The PDK used here is ASAP7 with modified .lib files: the timing, capacitance and power values were changed, while the .lef, .gds and wire RC files are unchanged. All results below are for the modified .lib, and differ from what the original PDK gives.

===== config.mk =====
export PLATFORM = asap7
export DESIGN_NAME = wb_rr_arbiter
export DESIGN_NICKNAME = d
export VERILOG_FILES = /design/src/rtl/wb_rr_arbiter.sv
export SDC_FILE = /design/constraint.sdc
export NUM_CORES = 1
export LEC_CHECK = 0
export ABC_AREA = 1
export BUFFER_PORTS_ARGS = -buffer_cell BUFx2_ASAP7_75t_R
export CORE_AREA = 2.5 2.5 15.6 15.8
export CORNER = WC
export CTS_BUF_LIST = BUFx8_ASAP7_75t_R
export CTS_CLUSTER_SIZE = 16
export DETAILED_ROUTE_END_ITERATION = 12
export DIE_AREA = 0 0 18.1 18.3
export PLACE_DENSITY = 0.78
export SLEW_MARGIN = 20
export SYNTH_ARGS = -nofsm -noshare
export SYNTH_HDL_FRONTEND = slang
export SYNTH_SLANG_ARGS = --single-unit
export WC_NLDM_LIB_FILES = /design/modified/asap7sc7p5t_AO_RVT_SS_nldm_211120.lib /design/modified/asap7sc7p5t_INVBUF_RVT_SS_nldm_220122.lib /design/modified/asap7sc7p5t_OA_RVT_SS_nldm_211120.lib /design/modified/asap7sc7p5t_SIMPLE_RVT_SS_nldm_211120.lib /design/modified/asap7sc7p5t_SEQ_RVT_SS_nldm_220123.lib

===== constraint.sdc =====
# times in ps, capacitances in fF
create_clock -name i_clk -period 615 [get_ports i_clk]
set_clock_uncertainty 5 [all_clocks]
set_input_delay 61.5 -clock i_clk [delete_from_list [all_inputs] [get_ports i_clk]]
set_output_delay 61.5 -clock i_clk [all_outputs]
set_load 2 [all_outputs]

===== src/rtl/wb_rr_arbiter.sv =====
// Round-robin Wishbone arbiter: NM masters share one slave port. The bus is
// granted for a whole cycle (cyc-to-cyc). Only the owner sees ack/err/data.
// A per-transfer watchdog turns a stalled access into an error so that a
// silent slave cannot hang the owning master.
module wb_rr_arbiter #(
  parameter int NM      = 4,
  parameter int AW      = 32,
  parameter int DW      = 32,
  parameter int SW      = DW / 8,
  parameter int TIMEOUT = 255
) (
  input  logic             i_clk,
  input  logic             i_reset,
  input  logic [NM-1:0]    i_mcyc,
  input  logic [NM-1:0]    i_mstb,
  input  logic [NM-1:0]    i_mwe,
  input  logic [NM*AW-1:0] i_maddr,
  input  logic [NM*DW-1:0] i_mdata,
  input  logic [NM*SW-1:0] i_msel,
  output logic [NM-1:0]    o_mack,
  output logic [NM*DW-1:0] o_mdata,
  output logic [NM-1:0]    o_merr,
  output logic             o_scyc,
  output logic             o_sstb,
  output logic             o_swe,
  output logic [AW-1:0]    o_saddr,
  output logic [DW-1:0]    o_sdata,
  output logic [SW-1:0]    o_ssel,
  input  logic             i_sack,
  input  logic [DW-1:0]    i_sdata,
  input  logic             i_serr,
  output logic [NM-1:0]    o_grant,
  output logic             o_busy
);

  localparam int IW      = (NM > 1) ? $clog2(NM) : 1;
  localparam int CW_RAW  = (TIMEOUT > 0) ? $clog2(TIMEOUT + 1) : 1;
  localparam int CW      = (CW_RAW > 0) ? CW_RAW : 1;
  localparam int TO_LIM  = (TIMEOUT > 0) ? (TIMEOUT - 1) : 0;
  localparam bit WDOG_EN = (TIMEOUT > 0);

  localparam logic [CW-1:0] WDOG_LAST = CW'(TO_LIM);
  localparam logic [IW-1:0] LAST_RST  = IW'(NM - 1);

  typedef enum logic [1:0] {
    S_IDLE  = 2'd0,
    S_OWN   = 2'd1,
    S_ABORT = 2'd2
  } state_e;

  state_e        state_q, state_d;
  logic [IW-1:0] owner_q, owner_d;
  logic [IW-1:0] last_q, last_d;
  logic [CW-1:0] wdog_q, wdog_d;
  logic          abort_first_q, abort_first_d;

  logic [AW-1:0] maddr_a [NM];
  logic [DW-1:0] mdata_a [NM];
  logic [SW-1:0] msel_a  [NM];

  logic [IW-1:0] pick_s;
  logic          pick_vld_s;
  logic [IW:0]   cand_sum_s;
  logic [IW-1:0] cand_s;
  logic          own_cyc_s;
  logic          own_stb_s;
  logic          stall_s;

  // Split the flat per-master buses into arrays indexed by master number.
  always_comb begin
    for (int k = 0; k < NM; k++) begin
      maddr_a[k] = i_maddr[k*AW +: AW];
      mdata_a[k] = i_mdata[k*DW +: DW];
      msel_a[k]  = i_msel[k*SW +: SW];
    end
  end

  // Round-robin pick: first requester after the last owner, with wrap.
  always_comb begin
    pick_s     = {IW{1'b0}};
    pick_vld_s = 1'b0;
    cand_sum_s = {(IW+1){1'b0}};
    cand_s     = {IW{1'b0}};
    for (int i = 1; i <= NM; i++) begin
      cand_sum_s = {1'b0, last_q} + (IW+1)'(i);
      if (cand_sum_s >= (IW+1)'(NM)) begin
        cand_sum_s = cand_sum_s - (IW+1)'(NM);
      end else begin
        cand_sum_s = cand_sum_s;
      end
      cand_s = cand_sum_s[IW-1:0];
      if (!pick_vld_s && i_mcyc[cand_s]) begin
        pick_vld_s = 1'b1;
        pick_s     = cand_s;
      end else begin
        pick_vld_s = pick_vld_s;
      end
    end
  end

  // Owner's request lines and the "stalled transfer" condition.
  always_comb begin
    own_cyc_s = i_mcyc[owner_q];
    own_stb_s = i_mstb[owner_q];
    stall_s   = (state_q == S_OWN) && own_stb_s && !i_sack && !i_serr;
  end

  // Next-state logic, release bookkeeping and watchdog counter.
  always_comb begin
    state_d       = state_q;
    owner_d       = owner_q;
    last_d        = last_q;
    wdog_d        = {CW{1'b0}};
    abort_first_d = 1'b0;
    case (state_q)
      S_IDLE: begin
        if (pick_vld_s) begin
          state_d = S_OWN;
          owner_d = pick_s;
        end else begin
          state_d = S_IDLE;
        end
      end
      S_OWN: begin
        if (!own_cyc_s) begin
          // Release (or abandoned transfer): released owner goes last.
          state_d = S_IDLE;
          last_d  = owner_q;
        end else if (WDOG_EN && stall_s && (wdog_q == WDOG_LAST)) begin
          state_d       = S_ABORT;
          abort_first_d = 1'b1;
        end else if (WDOG_EN && stall_s) begin
          wdog_d = wdog_q + CW'(1);
        end else begin
          wdog_d = {CW{1'b0}};
        end
      end
      S_ABORT: begin
        if (!own_cyc_s) begin
          state_d = S_IDLE;
          last_d  = owner_q;
        end else begin
          state_d = S_ABORT;
        end
      end
      default: begin
        state_d = S_IDLE;
      end
    endcase
  end

  // Output routing: owner's request to the slave, slave response to the owner.
  always_comb begin
    o_scyc  = 1'b0;
    o_sstb  = 1'b0;
    o_swe   = 1'b0;
    o_saddr = {AW{1'b0}};
    o_sdata = {DW{1'b0}};
    o_ssel  = {SW{1'b0}};
    o_mack  = {NM{1'b0}};
    o_merr  = {NM{1'b0}};
    o_mdata = {(NM*DW){1'b0}};
    o_grant = {NM{1'b0}};
    o_busy  = 1'b0;
    case (state_q)
      S_OWN: begin
        o_scyc           = own_cyc_s;
        o_sstb           = own_stb_s;
        o_swe            = i_mwe[owner_q];
        o_saddr          = maddr_a[owner_q];
        o_sdata          = mdata_a[owner_q];
        o_ssel           = msel_a[owner_q];
        o_mack[owner_q]  = i_sack;
        o_merr[owner_q]  = i_serr;
        o_grant[owner_q] = 1'b1;
        o_busy           = 1'b1;
        for (int k = 0; k < NM; k++) begin
          if (owner_q == IW'(k)) begin
            o_mdata[k*DW +: DW] = i_sdata;
          end else begin
            o_mdata[k*DW +: DW] = {DW{1'b0}};
          end
        end
      end
      S_ABORT: begin
        // Slave sees the cycle dropped; owner gets a one-cycle error.
        o_merr[owner_q]  = abort_first_q;
        o_grant[owner_q] = 1'b1;
        o_busy           = 1'b1;
      end
      default: begin
        o_busy = 1'b0;
      end
    endcase
  end

  // State registers; reset makes master 0 win the first arbitration.
  always_ff @(posedge i_clk) begin
    if (i_reset) begin
      state_q       <= S_IDLE;
      owner_q       <= {IW{1'b0}};
      last_q        <= LAST_RST;
      wdog_q        <= {CW{1'b0}};
      abort_first_q <= 1'b0;
    end else begin
      state_q       <= state_d;
      owner_q       <= owner_d;
      last_q        <= last_d;
      wdog_q        <= wdog_d;
      abort_first_q <= abort_first_d;
    end
  end

endmodule


===== asap7_excerpts/config.mk =====
# From asap7/config.mk (excerpt)
# The design's config.mk overrides what is set with ?=.
export DONT_USE_CELLS          = *x1p*_ASAP7* *xp*_ASAP7*
export DONT_USE_CELLS          += SDF* ICG*
export PLACE_DENSITY ?= 0.60
export MIN_ROUTING_LAYER       ?= M2
export MIN_CLK_ROUTING_LAYER   ?= M4
export MAX_ROUTING_LAYER       ?= M7

===== asap7_excerpts/tech.lef =====
# From asap7/lef/asap7_tech_1x_201209.lef (excerpt)
LAYER M1
  TYPE ROUTING ;
  DIRECTION VERTICAL ;
  PITCH 0.036 ;
  WIDTH 0.018 ;
END M1
LAYER M2
  TYPE ROUTING ;
  DIRECTION HORIZONTAL ;
  WIDTH 0.018 ;
  PITCH 0.045 0.036 ;
END M2
LAYER M3
  TYPE ROUTING ;
  DIRECTION VERTICAL ;
  PITCH 0.036 ;
  WIDTH 0.018 ;
END M3
LAYER M4
  TYPE ROUTING ;
  DIRECTION HORIZONTAL ;
  PITCH 0.048 ;
  WIDTH 0.024 ;
END M4
LAYER M5
  TYPE ROUTING ;
  DIRECTION VERTICAL ;
  PITCH 0.048 ;
  WIDTH 0.024 ;
END M5
LAYER M6
  TYPE ROUTING ;
  DIRECTION HORIZONTAL ;
  PITCH 0.064 ;
  WIDTH 0.032 ;
END M6
LAYER M7
  TYPE ROUTING ;
  DIRECTION VERTICAL ;
  PITCH 0.064 ;
  WIDTH 0.032 ;
  TYPE ROUTING ;
  DIRECTION VERTICAL ;
END M7
# From asap7/lef/asap7sc7p5t_28_R_1x_220121a.lef (excerpt)
SITE asap7sc7p5t
  CLASS CORE ;
  SIZE 0.054 BY 0.270 ;
END asap7sc7p5t

===== asap7_excerpts/setRC.tcl =====
# From asap7/setRC.tcl (excerpt)
# kohm/um and fF/um, for estimates until the routed wires are extracted.
set_layer_rc -layer M2 -resistance 4.62311E-02 -capacitance 1.84542E-01
set_layer_rc -layer M3 -resistance 3.63251E-02 -capacitance 1.53955E-01
set_layer_rc -layer M4 -resistance 2.03083E-02 -capacitance 1.89434E-01
set_layer_rc -layer M5 -resistance 1.93005E-02 -capacitance 1.71593E-01
set_layer_rc -layer M6 -resistance 1.18619E-02 -capacitance 1.76146E-01
set_layer_rc -layer M7 -resistance 1.25311E-02 -capacitance 1.47030E-01
set_wire_rc -signal -resistance 3.23151E-02 -capacitance 1.73323E-01
set_wire_rc -clock -resistance 5.13971E-02 -capacitance 1.44549E-01

===== asap7_excerpts/modified/cells.lib =====
/* modified .lib: these are not the original PDK's values */
/* An excerpt, not the whole library; the values are the modified ones that the flow read. Cells:
   for some kinds of gate, the type with the most instances after synthesis (run 1). It also covers
   part of the worst setup path after layout (run 1). Delay tables are given for some arcs of that
   path, cut to the rows and columns near its slews and loads. Where several tables fit an arc's
   edges, the slowest sets its delay; tables that set no delay on this path are left out. The other
   tables are samples, cut to their first index points. Units and nominal conditions, the same in
   each file, are given once. Everything else is left out. */
/* /design/modified/asap7sc7p5t_AO_RVT_SS_nldm_211120.lib (modified) */
library (asap7sc7p5t_AO_RVT_SS_nldm_211120) {
  delay_model : table_lookup;
  capacitive_load_unit (1,ff);
  leakage_power_unit : "1pW";
  time_unit : "1ps";
  voltage_unit : "1V";
  nom_voltage : 0.63;
  lu_table_template (delay_template_7x7_x1) {
    variable_1 : input_net_transition;
    variable_2 : total_output_net_capacitance;
  }
  power_lut_template (power_template_7x7_x1) {
    variable_1 : input_transition_time;
    variable_2 : total_output_net_capacitance;
  }
  cell (AO22x1_ASAP7_75t_R) {
    area : 0.13122;
    leakage_power () {
      value : 2491.7;
    }
    pin (Y) {
      direction : output;
      function : "(A1 * A2) + (B1 * B2)";
      timing () {
        related_pin : "B1";
        timing_sense : positive_unate;
        timing_type : combinational;
        when : "(!A1 * A2 * B2)";
        cell_rise (delay_template_7x7_x1) {
          index_1 ("20, 40, 80, 160");
          index_2 ("0.72, 1.44, 2.88");
          values ( \
            "41.4414, 48.4427, 60.843", \
            "47.4038, 54.4413, 66.879", \
            "56.7785, 64.0362, 76.6801", \
            "70.3402, 77.9256, 90.8966" \
          );
        }
      }
      internal_power () {
        related_pin : "B2";
        when : "(!A1 * !A2 * B1)";
        rise_power (power_template_7x7_x1) {
          index_1 ("5, 10");
          index_2 ("0.72, 1.44");
          values ( \
            "0.0605129, 0.0627702", \
            "0.05937, 0.061489" \
          );
        }
      }
    }
    pin (A1) {
      direction : input;
      capacitance : 0.316148;
      rise_capacitance : 0.316148;
      fall_capacitance : 0.314875;
    }
    pin (A2) {
      direction : input;
      capacitance : 0.346418;
      rise_capacitance : 0.344257;
      fall_capacitance : 0.346418;
    }
    pin (B1) {
      direction : input;
      capacitance : 0.336527;
      rise_capacitance : 0.336527;
      fall_capacitance : 0.332174;
    }
    pin (B2) {
      direction : input;
      capacitance : 0.359797;
      rise_capacitance : 0.359797;
      fall_capacitance : 0.35963;
    }
  }
}
/* /design/modified/asap7sc7p5t_INVBUF_RVT_SS_nldm_220122.lib (modified) */
library (asap7sc7p5t_INVBUF_RVT_SS_nldm_211120) {
  lu_table_template (delay_template_7x7_x1) {
    variable_1 : input_net_transition;
    variable_2 : total_output_net_capacitance;
  }
  cell (BUFx2_ASAP7_75t_R) {
    area : 0.0729;
    leakage_power () {
      value : 2131.07;
    }
    pin (Y) {
      direction : output;
      function : "A";
      timing () {
        related_pin : "A";
        timing_sense : positive_unate;
        timing_type : combinational;
        cell_rise (delay_template_7x7_x1) {
          index_1 ("10, 20");
          index_2 ("2.88, 5.76");
          values ( \
            "61.0374, 79.4905", \
            "67.8789, 86.541" \
          );
        }
      }
    }
    pin (A) {
      direction : input;
      capacitance : 0.43559;
      rise_capacitance : 0.43559;
      fall_capacitance : 0.435482;
    }
  }
  cell (INVx1_ASAP7_75t_R) {
    area : 0.04374;
    leakage_power () {
      value : 1081.95;
    }
    pin (Y) {
      direction : output;
      function : "!A";
    }
    pin (A) {
      direction : input;
      capacitance : 0.584554;
      rise_capacitance : 0.584554;
      fall_capacitance : 0.583893;
    }
  }
  cell (INVx5_ASAP7_75t_R) {
    area : 0.10206;
    pin (Y) {
      direction : output;
      function : "!A";
      timing () {
        related_pin : "A";
        timing_sense : negative_unate;
        timing_type : combinational;
        cell_rise (delay_template_7x7_x1) {
          index_1 ("80, 160");
          index_2 ("2.88, 5.76");
          values ( \
            "38.3947, 51.9866", \
            "49.9082, 69.0027" \
          );
        }
      }
    }
    pin (A) {
      direction : input;
      capacitance : 2.72477;
      rise_capacitance : 2.72477;
      fall_capacitance : 2.72189;
    }
  }
}
/* /design/modified/asap7sc7p5t_OA_RVT_SS_nldm_211120.lib (modified) */
library (asap7sc7p5t_OA_RVT_SS_nldm_211120) {
  lu_table_template (delay_template_7x7_x1) {
    variable_1 : input_net_transition;
    variable_2 : total_output_net_capacitance;
  }
  power_lut_template (power_template_7x7_x1) {
    variable_1 : input_transition_time;
    variable_2 : total_output_net_capacitance;
  }
  cell (OA21x2_ASAP7_75t_R) {
    area : 0.10206;
    leakage_power () {
      value : 2146.28;
    }
    pin (Y) {
      direction : output;
      function : "(A1 * B) + (A2 * B)";
      timing () {
        related_pin : "A1";
        timing_sense : positive_unate;
        timing_type : combinational;
        cell_rise (delay_template_7x7_x1) {
          index_1 ("10, 20, 40");
          index_2 ("1.44, 2.88");
          values ( \
            "38.3914, 45.4217", \
            "42.5686, 49.5655", \
            "50.4837, 57.456" \
          );
        }
      }
      internal_power () {
        related_pin : "B";
        when : "(!A1 * A2)";
        rise_power (power_template_7x7_x1) {
          index_1 ("5, 10");
          index_2 ("1.44, 2.88, 5.76");
          values ( \
            "0.14316, 0.149449, 0.155308", \
            "0.141157, 0.147224, 0.153185" \
          );
        }
      }
    }
    pin (A1) {
      direction : input;
      capacitance : 0.600216;
      rise_capacitance : 0.594747;
      fall_capacitance : 0.600216;
    }
    pin (A2) {
      direction : input;
      capacitance : 0.635221;
      rise_capacitance : 0.635221;
      fall_capacitance : 0.63431;
    }
    pin (B) {
      direction : input;
      capacitance : 0.621981;
      rise_capacitance : 0.621981;
      fall_capacitance : 0.61489;
    }
  }
}
/* /design/modified/asap7sc7p5t_SIMPLE_RVT_SS_nldm_211120.lib (modified) */
library (asap7sc7p5t_SIMPLE_RVT_SS_nldm_211120) {
  lu_table_template (delay_template_7x7_x1) {
    variable_1 : input_net_transition;
    variable_2 : total_output_net_capacitance;
  }
  power_lut_template (power_template_7x7_x1) {
    variable_1 : input_transition_time;
    variable_2 : total_output_net_capacitance;
  }
  cell (AND2x6_ASAP7_75t_R) {
    area : 0.17496;
    pin (Y) {
      direction : output;
      function : "(A * B)";
      timing () {
        related_pin : "B";
        timing_sense : positive_unate;
        timing_type : combinational;
        cell_rise (delay_template_7x7_x1) {
          index_1 ("40, 80");
          index_2 ("11.52, 23.04, 46.08");
          values ( \
            "65.6383, 82.0095, 113.063", \
            "79.1419, 95.6645, 126.656" \
          );
        }
      }
    }
    pin (A) {
      direction : input;
      capacitance : 0.866404;
      rise_capacitance : 0.866404;
      fall_capacitance : 0.849085;
    }
    pin (B) {
      direction : input;
      capacitance : 0.832235;
      rise_capacitance : 0.832235;
      fall_capacitance : 0.832043;
    }
  }
  cell (AND3x1_ASAP7_75t_R) {
    area : 0.08748;
    leakage_power () {
      value : 2050.61;
    }
    pin (Y) {
      direction : output;
      function : "(A * B * C)";
      internal_power () {
        related_pin : "C";
        rise_power (power_template_7x7_x1) {
          index_1 ("5, 10, 20");
          index_2 ("0.72, 1.44, 2.88");
          values ( \
            "0.0880404, 0.091312, 0.094676", \
            "0.0859393, 0.0891382, 0.0924988", \
            "0.0830125, 0.086009, 0.0892974" \
          );
        }
      }
    }
    pin (A) {
      direction : input;
      capacitance : 0.499288;
      rise_capacitance : 0.497812;
      fall_capacitance : 0.499288;
    }
    pin (B) {
      direction : input;
      capacitance : 0.465131;
      rise_capacitance : 0.465131;
      fall_capacitance : 0.456805;
    }
    pin (C) {
      direction : input;
      capacitance : 0.464412;
      rise_capacitance : 0.464412;
      fall_capacitance : 0.454478;
    }
  }
  cell (NAND2x1_ASAP7_75t_R) {
    area : 0.08748;
    leakage_power () {
      value : 1427.86;
    }
    pin (Y) {
      direction : output;
      function : "(!A) + (!B)";
      timing () {
        related_pin : "A";
        timing_sense : negative_unate;
        timing_type : combinational;
        cell_rise (delay_template_7x7_x1) {
          index_1 ("5, 10");
          index_2 ("0.72, 1.44");
          values ( \
            "17.3606, 22.8654", \
            "19.2676, 24.8196" \
          );
        }
      }
    }
    pin (A) {
      direction : input;
      capacitance : 1.02664;
      rise_capacitance : 1.02664;
      fall_capacitance : 0.990586;
    }
    pin (B) {
      direction : input;
      capacitance : 1.02613;
      rise_capacitance : 1.02603;
      fall_capacitance : 1.02613;
    }
  }
  cell (NOR2x1_ASAP7_75t_R) {
    area : 0.08748;
    leakage_power () {
      value : 2366.93;
    }
    pin (Y) {
      direction : output;
      function : "(!A * !B)";
      timing () {
        related_pin : "A";
        timing_sense : negative_unate;
        timing_type : combinational;
        cell_rise (delay_template_7x7_x1) {
          index_1 ("5, 10, 20");
          index_2 ("0.72, 1.44, 2.88");
          values ( \
            "20.4987, 27.3344, 40.8564", \
            "22.8979, 29.7843, 43.3619", \
            "27.0512, 33.989, 47.6493" \
          );
        }
      }
    }
    pin (A) {
      direction : input;
      capacitance : 1.18466;
      rise_capacitance : 1.1505;
      fall_capacitance : 1.18466;
    }
    pin (B) {
      direction : input;
      capacitance : 1.20412;
      rise_capacitance : 1.20412;
      fall_capacitance : 1.20195;
    }
  }
  cell (OR2x2_ASAP7_75t_R) {
    area : 0.08748;
    leakage_power () {
      value : 2512.31;
    }
    pin (Y) {
      direction : output;
      function : "(A) + (B)";
      timing () {
        related_pin : "A";
        timing_sense : positive_unate;
        timing_type : combinational;
        cell_rise (delay_template_7x7_x1) {
          index_1 ("5, 10");
          index_2 ("1.44, 2.88, 5.76");
          values ( \
            "28.6251, 34.4477, 44.9861", \
            "30.6914, 36.5085, 47.0801" \
          );
        }
      }
    }
    pin (A) {
      direction : input;
      capacitance : 0.619675;
      rise_capacitance : 0.608682;
      fall_capacitance : 0.619675;
    }
    pin (B) {
      direction : input;
      capacitance : 0.637736;
      rise_capacitance : 0.637736;
      fall_capacitance : 0.636418;
    }
  }
  cell (XOR2x2_ASAP7_75t_R) {
    area : 0.16038;
    leakage_power () {
      value : 6122.25;
    }
    pin (Y) {
      direction : output;
      function : "(A * !B) + (!A * B)";
      timing () {
        related_pin : "A";
        timing_sense : positive_unate;
        timing_type : combinational;
        when : "!B";
        cell_rise (delay_template_7x7_x1) {
          index_1 ("5, 10, 20");
          index_2 ("1.44, 2.88");
          values ( \
            "40.8197, 48.3646", \
            "42.6196, 50.1484", \
            "45.7202, 53.2487" \
          );
        }
      }
    }
    pin (A) {
      direction : input;
      capacitance : 0.821837;
      rise_capacitance : 0.760002;
      fall_capacitance : 0.821837;
    }
    pin (B) {
      direction : input;
      capacitance : 0.874121;
      rise_capacitance : 0.874121;
      fall_capacitance : 0.866357;
    }
  }
}
/* /design/modified/asap7sc7p5t_SEQ_RVT_SS_nldm_220123.lib (modified) */
library (asap7sc7p5t_SEQ_RVT_SS_nldm_220123) {
  lu_table_template (delay_template_7x7) {
    variable_1 : input_net_transition;
    variable_2 : total_output_net_capacitance;
  }
  cell (DFFHQNx1_ASAP7_75t_R) {
    area : 0.2916;
    leakage_power () {
      value : 3526.03;
    }
    pin (QN) {
      direction : output;
      function : "IQN";
    }
    pin (CLK) {
      direction : input;
      capacitance : 0.415373;
      rise_capacitance : 0.415307;
      fall_capacitance : 0.415373;
    }
    pin (D) {
      direction : input;
      capacitance : 0.487995;
      rise_capacitance : 0.487995;
      fall_capacitance : 0.482351;
    }
    ff (IQN,IQNN) {
      clocked_on : "CLK";
      next_state : "!D";
    }
  }
  cell (DFFHQNx2_ASAP7_75t_R) {
    area : 0.30618;
    pin (QN) {
      direction : output;
      function : "IQN";
      timing () {
        related_pin : "CLK";
        timing_sense : non_unate;
        timing_type : rising_edge;
        cell_fall (delay_template_7x7) {
          index_1 ("20, 40");
          index_2 ("5.76, 11.52");
          values ( \
            "145.464, 171.661", \
            "154.014, 180.217" \
          );
        }
      }
    }
    pin (CLK) {
      direction : input;
      capacitance : 0.416798;
      rise_capacitance : 0.416798;
      fall_capacitance : 0.415337;
    }
    pin (D) {
      direction : input;
      capacitance : 0.488324;
      rise_capacitance : 0.488324;
      fall_capacitance : 0.482729;
    }
    ff (IQN,IQNN) {
      clocked_on : "CLK";
      next_state : "!D";
    }
  }
}

The following results are with the modified .lib, not the original.
* Cells and area after synthesis (run 1), for the excerpt's cell types
** Instances and area
- AO22x1 :: count 138, area 18.108 um^2
- AND3x1 :: count 137, area 11.985 um^2
- OA21x2 :: count 69, area 7.042 um^2
- BUFx2 :: count 55, area 4.010 um^2
- INVx1 :: count 20, area 0.875 um^2
- NAND2x1 :: count 18, area 1.575 um^2
- DFFHQNx1 :: count 15, area 4.374 um^2
- NOR2x1 :: count 5, area 0.437 um^2
- OR2x2 :: count 5, area 0.437 um^2
- XOR2x2 :: count 3, area 0.481 um^2
- INVx5 :: count 1, area 0.102 um^2
- other types (20) :: count 93, area 10.789 um^2
- total :: count 559, area 60.215 um^2

* Cell delays on the worst setup path of the routed design (run 1)
Loads are pin plus wire capacitance. Wire resistance can move a delay away from a plain table lookup.
** Launch
- Kind :: register -> output
- Launch clock arrival :: 127.5 ps
** Arc by arc
- DFFHQNx2 :: pins CLK to QN, edge in and out rise to fall, input wire delay 0.0 ps, input slew 38.1 ps, load 7.73 fF, arc delay 162.0 ps
- INVx5 :: pins A to Y, edge in and out fall to rise, input wire delay 0.4 ps, input slew 94.1 ps, load 1.86 fF, arc delay 35.2 ps
- AND2x6 :: pins B to Y, edge in and out rise to rise, input wire delay 0.1 ps, input slew 44.2 ps, load 24.33 fF, arc delay 84.1 ps
- BUFx12f :: pins A to Y, edge in and out rise to rise, input wire delay 2.9 ps, input slew 87.0 ps, load 13.11 fF, arc delay 92.3 ps
- AO22x1 :: pins B1 to Y, edge in and out rise to rise, input wire delay 3.5 ps, input slew 51.0 ps, load 0.68 fF, arc delay 49.6 ps
- OA21x2 :: pins A1 to Y, edge in and out rise to rise, input wire delay 0.0 ps, input slew 26.4 ps, load 0.48 fF, arc delay 40.4 ps
- BUFx2 :: pins A to Y, edge in and out rise to rise, input wire delay 0.0 ps, input slew 17.7 ps, load 3.07 fF, arc delay 67.2 ps
** End of the path
- Arrival time :: 665.9 ps
- Data required time :: 548.5 ps
- Setup slack :: -117.4 ps

The following results are with the modified .lib, not the original.
==> metrics, run 1 <==
outcome=finished, violations left; failing checks=negative setup slack; Max-slew headroom=58.5%; M4 wire len=924 µm; most common cell after layout, fill and taps aside=BUFx2; Leakage Power=2.23 µW; Reg2Reg Setup Slack=-47 ps; Total Neg Setup Slack=-15434 ps; H-tree depth=1; Max IR drop VDD=2.09 mV; Horiz. Die Dim=18.1 µm; CTS buffer count=3; startpoint types=flop; WL per Instance=3.73 µm; Vias=9042; layout net count=1402; max-slew violations=0; most frequent cells in the layout=BUFx2, AND3x1, AO22x1, OA21x2, BUFx3; multi-input logic area=49.2 µm²; CP arrival=666 ps; Synth Instances=559; slew at the pin with the worst max-slew slack=133 ps; CP Capture Point=o_sdata[7]; Worst-path clk slew=38 ps; Yosys top cell area share=30.1%; destination of the worst register-to-register timing path=wdog_q[3]; placed cell count=1152; Netlist Area Pre-Place=60.2 µm²; ANT cells=0; Final setup viols=222; fmax=1.37 GHz; Post-synth top flop=DFFHQNx1; part of the cycle the worst path needs=119%; Register Area=4.40 µm²; Ys Warns=1; initial core utilization=35.7%; crit path max fanout=22; DRC=0; Synth async-reset ratio=0%; Clock Sinks=15; Crit Reg-Reg Startpoint=owner_q[1]; Vias per Instance=7.68; Post-Syn Nets=879; R2R cell count=9; Synth area leaders=AO22x1, AND3x1, OA21x2, DFFHQNx1, BUFx2; RSZ-0062 raised after global routing=yes; Clk Latency, worst-skew pair=128 ps; drt pass-1 iters=4; Crit. Startpoint=owner_q[1]; leading area contributor after synthesis=AO22x1; # IOs=532; M3 wire len=1.72 mm; input/output buffers=531; Power Density=4840 mW/mm²; drt first-iter violations=179; Yosys cell types=31; Util after Layout=65.5%; Die Y-Extent=18.3 µm; first-pass GRT wire length=5.68 mm; # Max-Cap Violations=0; DP HPWL=3.69 mm; Hold Path Class=input port to flop; total track usage=14.5%; highest routed layer=M6; min cycle time layout=732 ps; Fin. Hold Viols=0; Final Cell Area=111 µm²; Crit path required time=549 ps; Die Area=331 µm²; CTS tree=done; area grow syn2layout=83.5%; vias in the first global route=7645; Post-Layout Cell Count=1177; Crit. End Element=output port; GP Congestion=0.633; core area=169 µm²; DRT Wirelength=4.39 mm; filler instances=858; Avg Cell Area, Syn=0.108 µm²; Final ANT Viol Nets=0; CTS Root Cell=BUFx8; Seq/Total Area, Yosys=7.26%; DRT M2 WL=1.17 mm; pin count of the biggest net entering global routing=42; GRT Residual Overflow=0; Final WS setup=-117 ps; row count=48; share of layout cells above drive strength 1=67.0%; Setup CP Type=flop to output port; clk buf depth=2; post-synthesis register bit count=15; minimum hold slack=53.5 ps; Post-Place Cell Area=100 µm²
cells by family (layout without fill, tap and decap cells):
kind of cell           after synthesis  in the layout  synth area share, %
AO/OA/AOI/OAI                      241            241                 48.5
XOR/XNOR                             4              4                 1.07
buffers and inverters               96            617                 12.1
flip-flops                          15             15                 7.26
AND/OR/NAND/NOR                    203            204                 31.0
state kept, by name, indices dropped and copies added, names as in the netlist:
| register | cells |
|---|---|
| wdog_q | 8 |
| last_q | 2 |
| owner_q | 2 |
| state_q | 2 |
| abort_first_q | 1 |
metrics by stage:
step | power [µW] | worst slack [ps]
floorplan | 326 | 69.8
global placement | 438 | -6.12
detailed placement | 440 | -19.1
CTS | 506 | -105
global route | 554 | -135
finish | 535 | -117
worst min-delay path by stage:
| stage | startpoint | end | slack, ps | depth (start not counted) |
|---|---|---|---|---|
| 2_1_floorplan | wdog_q[3] | wdog_q[4] | 112 | 2 |
| 3_3_place_gp | wdog_q[3] | wdog_q[4] | 115 | 2 |
| 3_5_place_dp | last_q[0] | last_q[0] | 94 | 1 |
| 4_1_cts | i_reset | state_q[0] | 49 | 3 |
| 5_1_grt | i_reset | state_q[0] | 60 | 3 |
| 6_report | i_reset | state_q[0] | 54 | 3 |
layer usage:
layer | global-route usage (%) | vias to the layer above
M2 | 24.4 | 4362
M4 | 12.8 | 386
M6 | 0 | 0
M3 | 24.8 | 1133
M5 | 10.4 | 2
M7 | 0 | -
M1 | - | 3159
what timing repair did:
action                                 CTS  global route
resized for setup                      147           109
setup buffers                           11             0
pin swaps                                3             3
endpoints found under the hold margin    1             0
hold buffers                             1             0
cloned                                   5             4
setup endpoints to repair              214           225
where the power goes:
| part | internal [µW] | switching (µW) |
|---|---|---|
| logic | 224 | 263 |
| registers | 22.9 | 6.00 |
| clock network | 8.51 | 7.63 |
worst max-delay path, stage by stage (launching register included):
cell	delay, ps
DFFHQNx2	162
INVx5	35
AND2x6	84
BUFx12f	92
AO22x1	50
OA21x2	40
BUFx2	67
final cells by class:
class                      count  share of cell area, %
clock buffer                   3                  0.475
tap                           96                   2.53
multi-input combinational    449                   44.5
inverter                      24                   1.10
clock inverter                 1                 0.0528
timing repair buffer         589                   47.4
sequential                    15                   3.98
synth_stat cells, types with 4 or more instances:
master,n
OAI21x1,9
BUFx6f,4
AND2x4,7
AO21x1,6
NAND2x2,4
OR3x1,4
NAND2x1,18
AOI21x1,12
OR2x2,5
AOI22x1,4
AND3x1,137
DFFHQNx1,15
INVx1,20
BUFx3,9
NOR2x1,5
AND2x2,16
BUFx2,55
OA21x2,69
AO22x1,138
Note: power is estimated with default switching activity, not from simulation.
==> run 2: changes to the inputs <==
Settings changed: REMOVE_ABC_BUFFERS set to 1.
The following results are with the modified .lib, not the original.
==> metrics, run 2 (same netlist as run 1, synthesis figures left out) <==
Worst-path clk slew=36 ps; input/output buffers=531; failing checks=negative setup slack; Leakage Power=2.18 µW; drt first-iter violations=130; Crit. End Element=output port; Fin. Hold Viols=0; slew at the pin with the worst max-slew slack=128 ps; Final ANT Viol Nets=0; share of layout cells above drive strength 1=70.2%; Switch Pwr=272 µW; Vias per Instance=7.59; Max-slew headroom=59.8%; cell at the slowest stage of the critical path=DFFHQNx2; Vias=8788; Total Neg Setup Slack=-14948 ps; Largest Register=wdog_q; total track usage=14.3%; Largest register FFs=8; CP arrival=665 ps; GRT Residual Overflow=0; DP HPWL=3.66 mm; Die Area=331 µm²; drt pass-1 iters=4; row count=48; WL per Instance=3.72 µm; Clock Sinks=15; CTS Root Cell=BUFx8; DRT Wirelength=4.31 mm; Hold Path Class=input port to flop; power share of the clock group=3.0%; CTS tree=done; combinational share of power=91.4%; Final WS setup=-116 ps; minimum hold slack=49.5 ps; Die Y-Extent=18.3 µm; Power Density=4850 mW/mm²; clk buf depth=2; pin count of the biggest net entering global routing=55; H-tree depth=1; ANT cells=0; min cycle time layout=731 ps; part of the cycle the worst path needs=119%; Crit path required time=549 ps; worst path cell trace=NOR2x2, BUFx12f, AO22x1, OA21x2, BUFx2; RSZ-0062 raised after global routing=yes; initial core utilization=35.7%; GP Congestion=0.664; R2R cell count=8; # IOs=532; Clk Latency, worst-skew pair=127 ps; Sw Ratio=51.7%; most frequent cells in the layout=BUFx2, AND3x1, AO22x1, BUFx6f, OA21x2; Int Pwr=252 µW; Flop pwr share=5.6%; CTS buffer count=3; Final setup viols=213; outcome=finished, violations left; vias in the first global route=7634; DRC=0; startpoint types=flop; layout net count=1383; # Max-Cap Violations=0; Setup CP Type=flop to output port; Horiz. Die Dim=18.1 µm; most common cell after layout, fill and taps aside=BUFx2; Slowest Stage Delay on Critical Path=161 ps; WHS Path Cells=3; fmax=1.37 GHz; Max IR drop VDD=1.72 mV; crit path max fanout=54; max-slew violations=0; core area=169 µm²; area grow syn2layout=80.1%; first-pass GRT wire length=5.64 mm
run 2: cell types whose count changed in the layout (fill, tap and decap cells not counted), moves of 8 or more:
cell	delta
AO22x1	-40
BUFx3	-53
BUFx2	+30
BUFx6f	+23
BUFx12f	-8
BUFx4f	-11
AO22x2	+40
run 2: layer usage:
metal	track usage (%)	wire [µm]
M7	0	0
M6	0	0
M5	11.4	619
M4	13.3	918
M3	24.6	1700
M2	22.6	1070
run 2: worst paths after layout:
kind	start	endpoint	slack, ps
max	owner_q[1]	o_saddr[15]	-116
min	i_reset	state_q[0]	50
max reg2reg	last_q[0]	owner_q[1]	-3
min reg2reg	last_q[0]	last_q[0]	115
run 2: critical path, delay by kind of cell, from the launching register on:
kind                   cells  cell delay (ps)
AO/OA/AOI/OAI              2              116
buffers and inverters      2              169
AND/OR/NAND/NOR            1               65
flip-flops                 1              161
run 2: power groups by stage:
| stage | clock network, µW | logic, µW | registers (µW) |
|---|---|---|---|
| 6_report | 16.0 | 481 | 29.3 |
| 5_1_grt | 16.9 | 499 | 29.6 |
| 3_5_place_dp | 0 | 411 | 29.6 |
| 3_3_place_gp | 0 | 406 | 31.8 |
| 2_1_floorplan | 0 | 289 | 31.3 |
| 4_1_cts | 16.1 | 455 | 29.2 |
run 2: area by class of cell:
cell class	count	area (µm²)
flip-flops and latches	15	4.40
inverters	24	1.18
well taps	96	2.80
repair buffers	571	50.1
clock buffers	3	0.525
multi-input cells	448	49.4
fillers	828	60.2
clock inverters	1	0.0583
run 2: stage by stage:
step	instance area, µm²	cells	power [µW]	util, %	setup WS [ps]
floorplan	54.1	487	320	-	-457
global placement	99.6	1144	438	59.0	-7.94
detailed placement	99.8	1146	441	59.2	-15.4
CTS	106	1158	500	62.6	-110
global route	108	1158	545	64.3	-124
finish	108	1158	526	64.3	-116
run 2: what timing repair did:
| action | in CTS | in global routing |
|---|---|---|
| gates resized for setup | 162 | 115 |
| gates cloned | 5 | 0 |
| setup endpoints to repair | 219 | 219 |
| hold buffers | 1 | 0 |
| setup buffers | 2 | 0 |
| hold endpoints to repair | 1 | 0 |
| pin swaps | 9 | 5 |
==> run 3: changes to the inputs <==
Settings changed: ABC_AREA 1 to 0, CORE_AREA 2.5 2.5 15.6 15.8 to not set, CORE_MARGIN set to 2.5, CORE_UTILIZATION set to 40, DIE_AREA 0 0 18.1 18.3 to not set, PLACE_DENSITY 0.78 to 0.83, SETUP_SLACK_MARGIN set to 5.0.
The following results are with the modified .lib, not the original.
==> metrics, run 3 <==
outcome=finished, violations left; failing checks=negative setup slack; min cycle time layout=799 ps; Final ANT Viol Nets=0; pin count of the biggest net entering global routing=57; largest family of logic cells by synthesized area=simple AND/OR/NAND/NOR gates; Vias per Instance=6.98; Final setup viols=221; Fin. Hold Viols=0; Max-slew headroom=32.5%; total track usage=13.6%; worst slack at placement=-47.3 ps; Avg Cell Area, Syn=0.0937 µm²; Register Area=4.43 µm²; WHS Path Cells=4; ANT cells=0; RSZ-0062 raised after global routing=yes; post-synthesis register bit count=15; Clock Sinks=15; Yosys cell types=22; startpoint types=flop; most frequent cells in the layout=BUFx2, AND2x2, AO21x1, AND3x1, OA211x2; CP arrival=732 ps; Post-synth top flop=DFFHQNx1; Largest register FFs=8; Horiz. Die Dim=18.2 µm; Final WS setup=-184 ps; Synth area leaders=AND2x2, AO21x1, AND3x1, OA211x2, OR2x2; Yosys top cell area share=19.2%; GP Congestion=0.596; DRT Wirelength=4.01 mm; Clk Latency, worst-skew pair=126 ps; DRC=0; input/output buffers=531; leading area contributor after synthesis=AND2x2; Final Cell Area=111 µm²; initial core utilization=40.9%; Post-Layout Cell Count=1323; first-pass GRT wire length=5.45 mm; top-count cell post-synth=AND2x2; min-delay src=i_serr; CTS tree=done; CTS buffer count=3; # Max-Cap Violations=0; WHS Endpoint=state_q[1]; post-CTS setup buffer count=0; Worst-path clk slew=36 ps; R2R cell count=7; Crit path required time=549 ps; drt first-iter violations=234; Synth async-reset ratio=0%; Compound-Gate Fraction of Synth Area=32.3%; Post-Place Cell Area=109 µm²; Synth Instances=742; Max IR drop VDD=1.17 mV; DP HPWL=3.51 mm; area grow syn2layout=59.6%; XOR/XNOR Fraction of Synth Area=0.692%; drt pass-1 iters=4; row count=48; Total Neg Setup Slack=-30783 ps; Ys Warns=1; CTS Root Cell=BUFx8; Largest Register=wdog_q; Reg2Reg Setup Slack=-53 ps; simple-gate portion of the synthesized area=50.8%; Hold Path Class=input port to flop; Netlist Area Pre-Place=69.5 µm²; vias in the first global route=8375; Leakage Power=2.05 µW; crit path max fanout=56; # IOs=532; Power Density=3290 mW/mm²; share of layout cells above drive strength 1=72.2%; H-tree depth=1; Die Y-Extent=18.2 µm; placed cell count=1318; Seq/Total Area, Yosys=6.29%; WL per Instance=3.03 µm; part of the cycle the worst path needs=130%; slew at the pin with the worst max-slew slack=216 ps; Die Area=331 µm²; max-slew violations=0; Vias=9231; fmax=1.25 GHz; Adder-Cell Fraction of Synth Area=0%; destination of the worst register-to-register timing path=wdog_q[2]; Crit. End Element=output port; multi-input logic area=58.4 µm²; clk buf depth=2; Setup CP Type=flop to output port; filler instances=1047; GRT Residual Overflow=0; core area=170 µm²; layout net count=1548; commonest cells in the netlist=AND2x2, AO21x1, AND3x1, OA211x2, OR2x2; Crit Reg-Reg Startpoint=owner_q[0]; most common cell after layout, fill and taps aside=BUFx2
==> run 3: how the worst max path moves through the flow <==
stage | startpoint | slack (ps) | cells after the start | end
final | owner_q[0] | -184 | 6 | o_saddr[6]
after global routing | owner_q[0] | -192 | 6 | o_ssel[2]
after CTS | owner_q[0] | -173 | 6 | o_saddr[16]
after detailed placement | owner_q[0] | -47 | 6 | o_saddr[20]
after global placement | owner_q[0] | -46 | 6 | o_sdata[30]
after floorplan | owner_q[0] | -1388 | 6 | wdog_q[1]
==> run 3: power by group <==
group	internal [µW]	leakage, µW	total (µW)	switching, µW
combinational	161	1.99	325	162
clock	8.43	0.0117	15.5	7.11
sequential	20.8	0.0478	24.6	3.75
==> run 3: cell type report <==
type | count | area share (%)
Inverter | 14 | 0.683
Clock inverter | 1 | 0.0394
Timing Repair Buffer | 564 | 39.7
Sequential cell | 15 | 3.99
Clock buffer | 3 | 0.473
Tap cell | 96 | 2.52
Multi-Input combinational cell | 630 | 52.6
==> run 3: worst max-delay path: stages (launching register included) <==
cell	delay, ps
DFFHQNx3	185
BUFx12f	115
AND2x2	67
AO21x1	42
OR2x2	38
OA211x2	64
BUFx2	75
==> run 3: repair_timing <==
| action | CTS | global route |
|---|---|---|
| pin swaps | 0 | 2 |
| setup endpoints to repair | 221 | 221 |
| hold buffers | 1 | 0 |
| gates resized for setup | 49 | 11 |
| gates cloned | 0 | 0 |
| endpoints found under the hold margin | 2 | 0 |
==> run 3: per-layer routing <==
layer  vias to the layer above  global-route usage, %  wire [µm]  part of all wire (%)
M5                           0                   7.78        416                    10
M3                         944                   23.0       1510                    38
M4                         228                   15.9       1050                    26
M6                           0                      0          0                     0
M2                        4491                   21.5       1040                    26
M7                           -                      0          0                     0
M1                        3568                      -          -                     -
==> run 3: logic make-up after synthesis <==
kind of cell	after synthesis
AO/OA/AOI/OAI	229
XOR/XNOR	3
buffers and inverters	97
flip-flops	15
AND/OR/NAND/NOR	398
==> run 3: per-stage QoR <==
stage                     util [%]  hold slack (ps)  power [µW]
after floorplan                  -             67.7         281
after global placement        64.0              120         343
after detailed placement      64.0              121         345
after CTS                     65.0             36.1         365
after global routing          65.3             41.8         382
final                         65.3             38.5         365
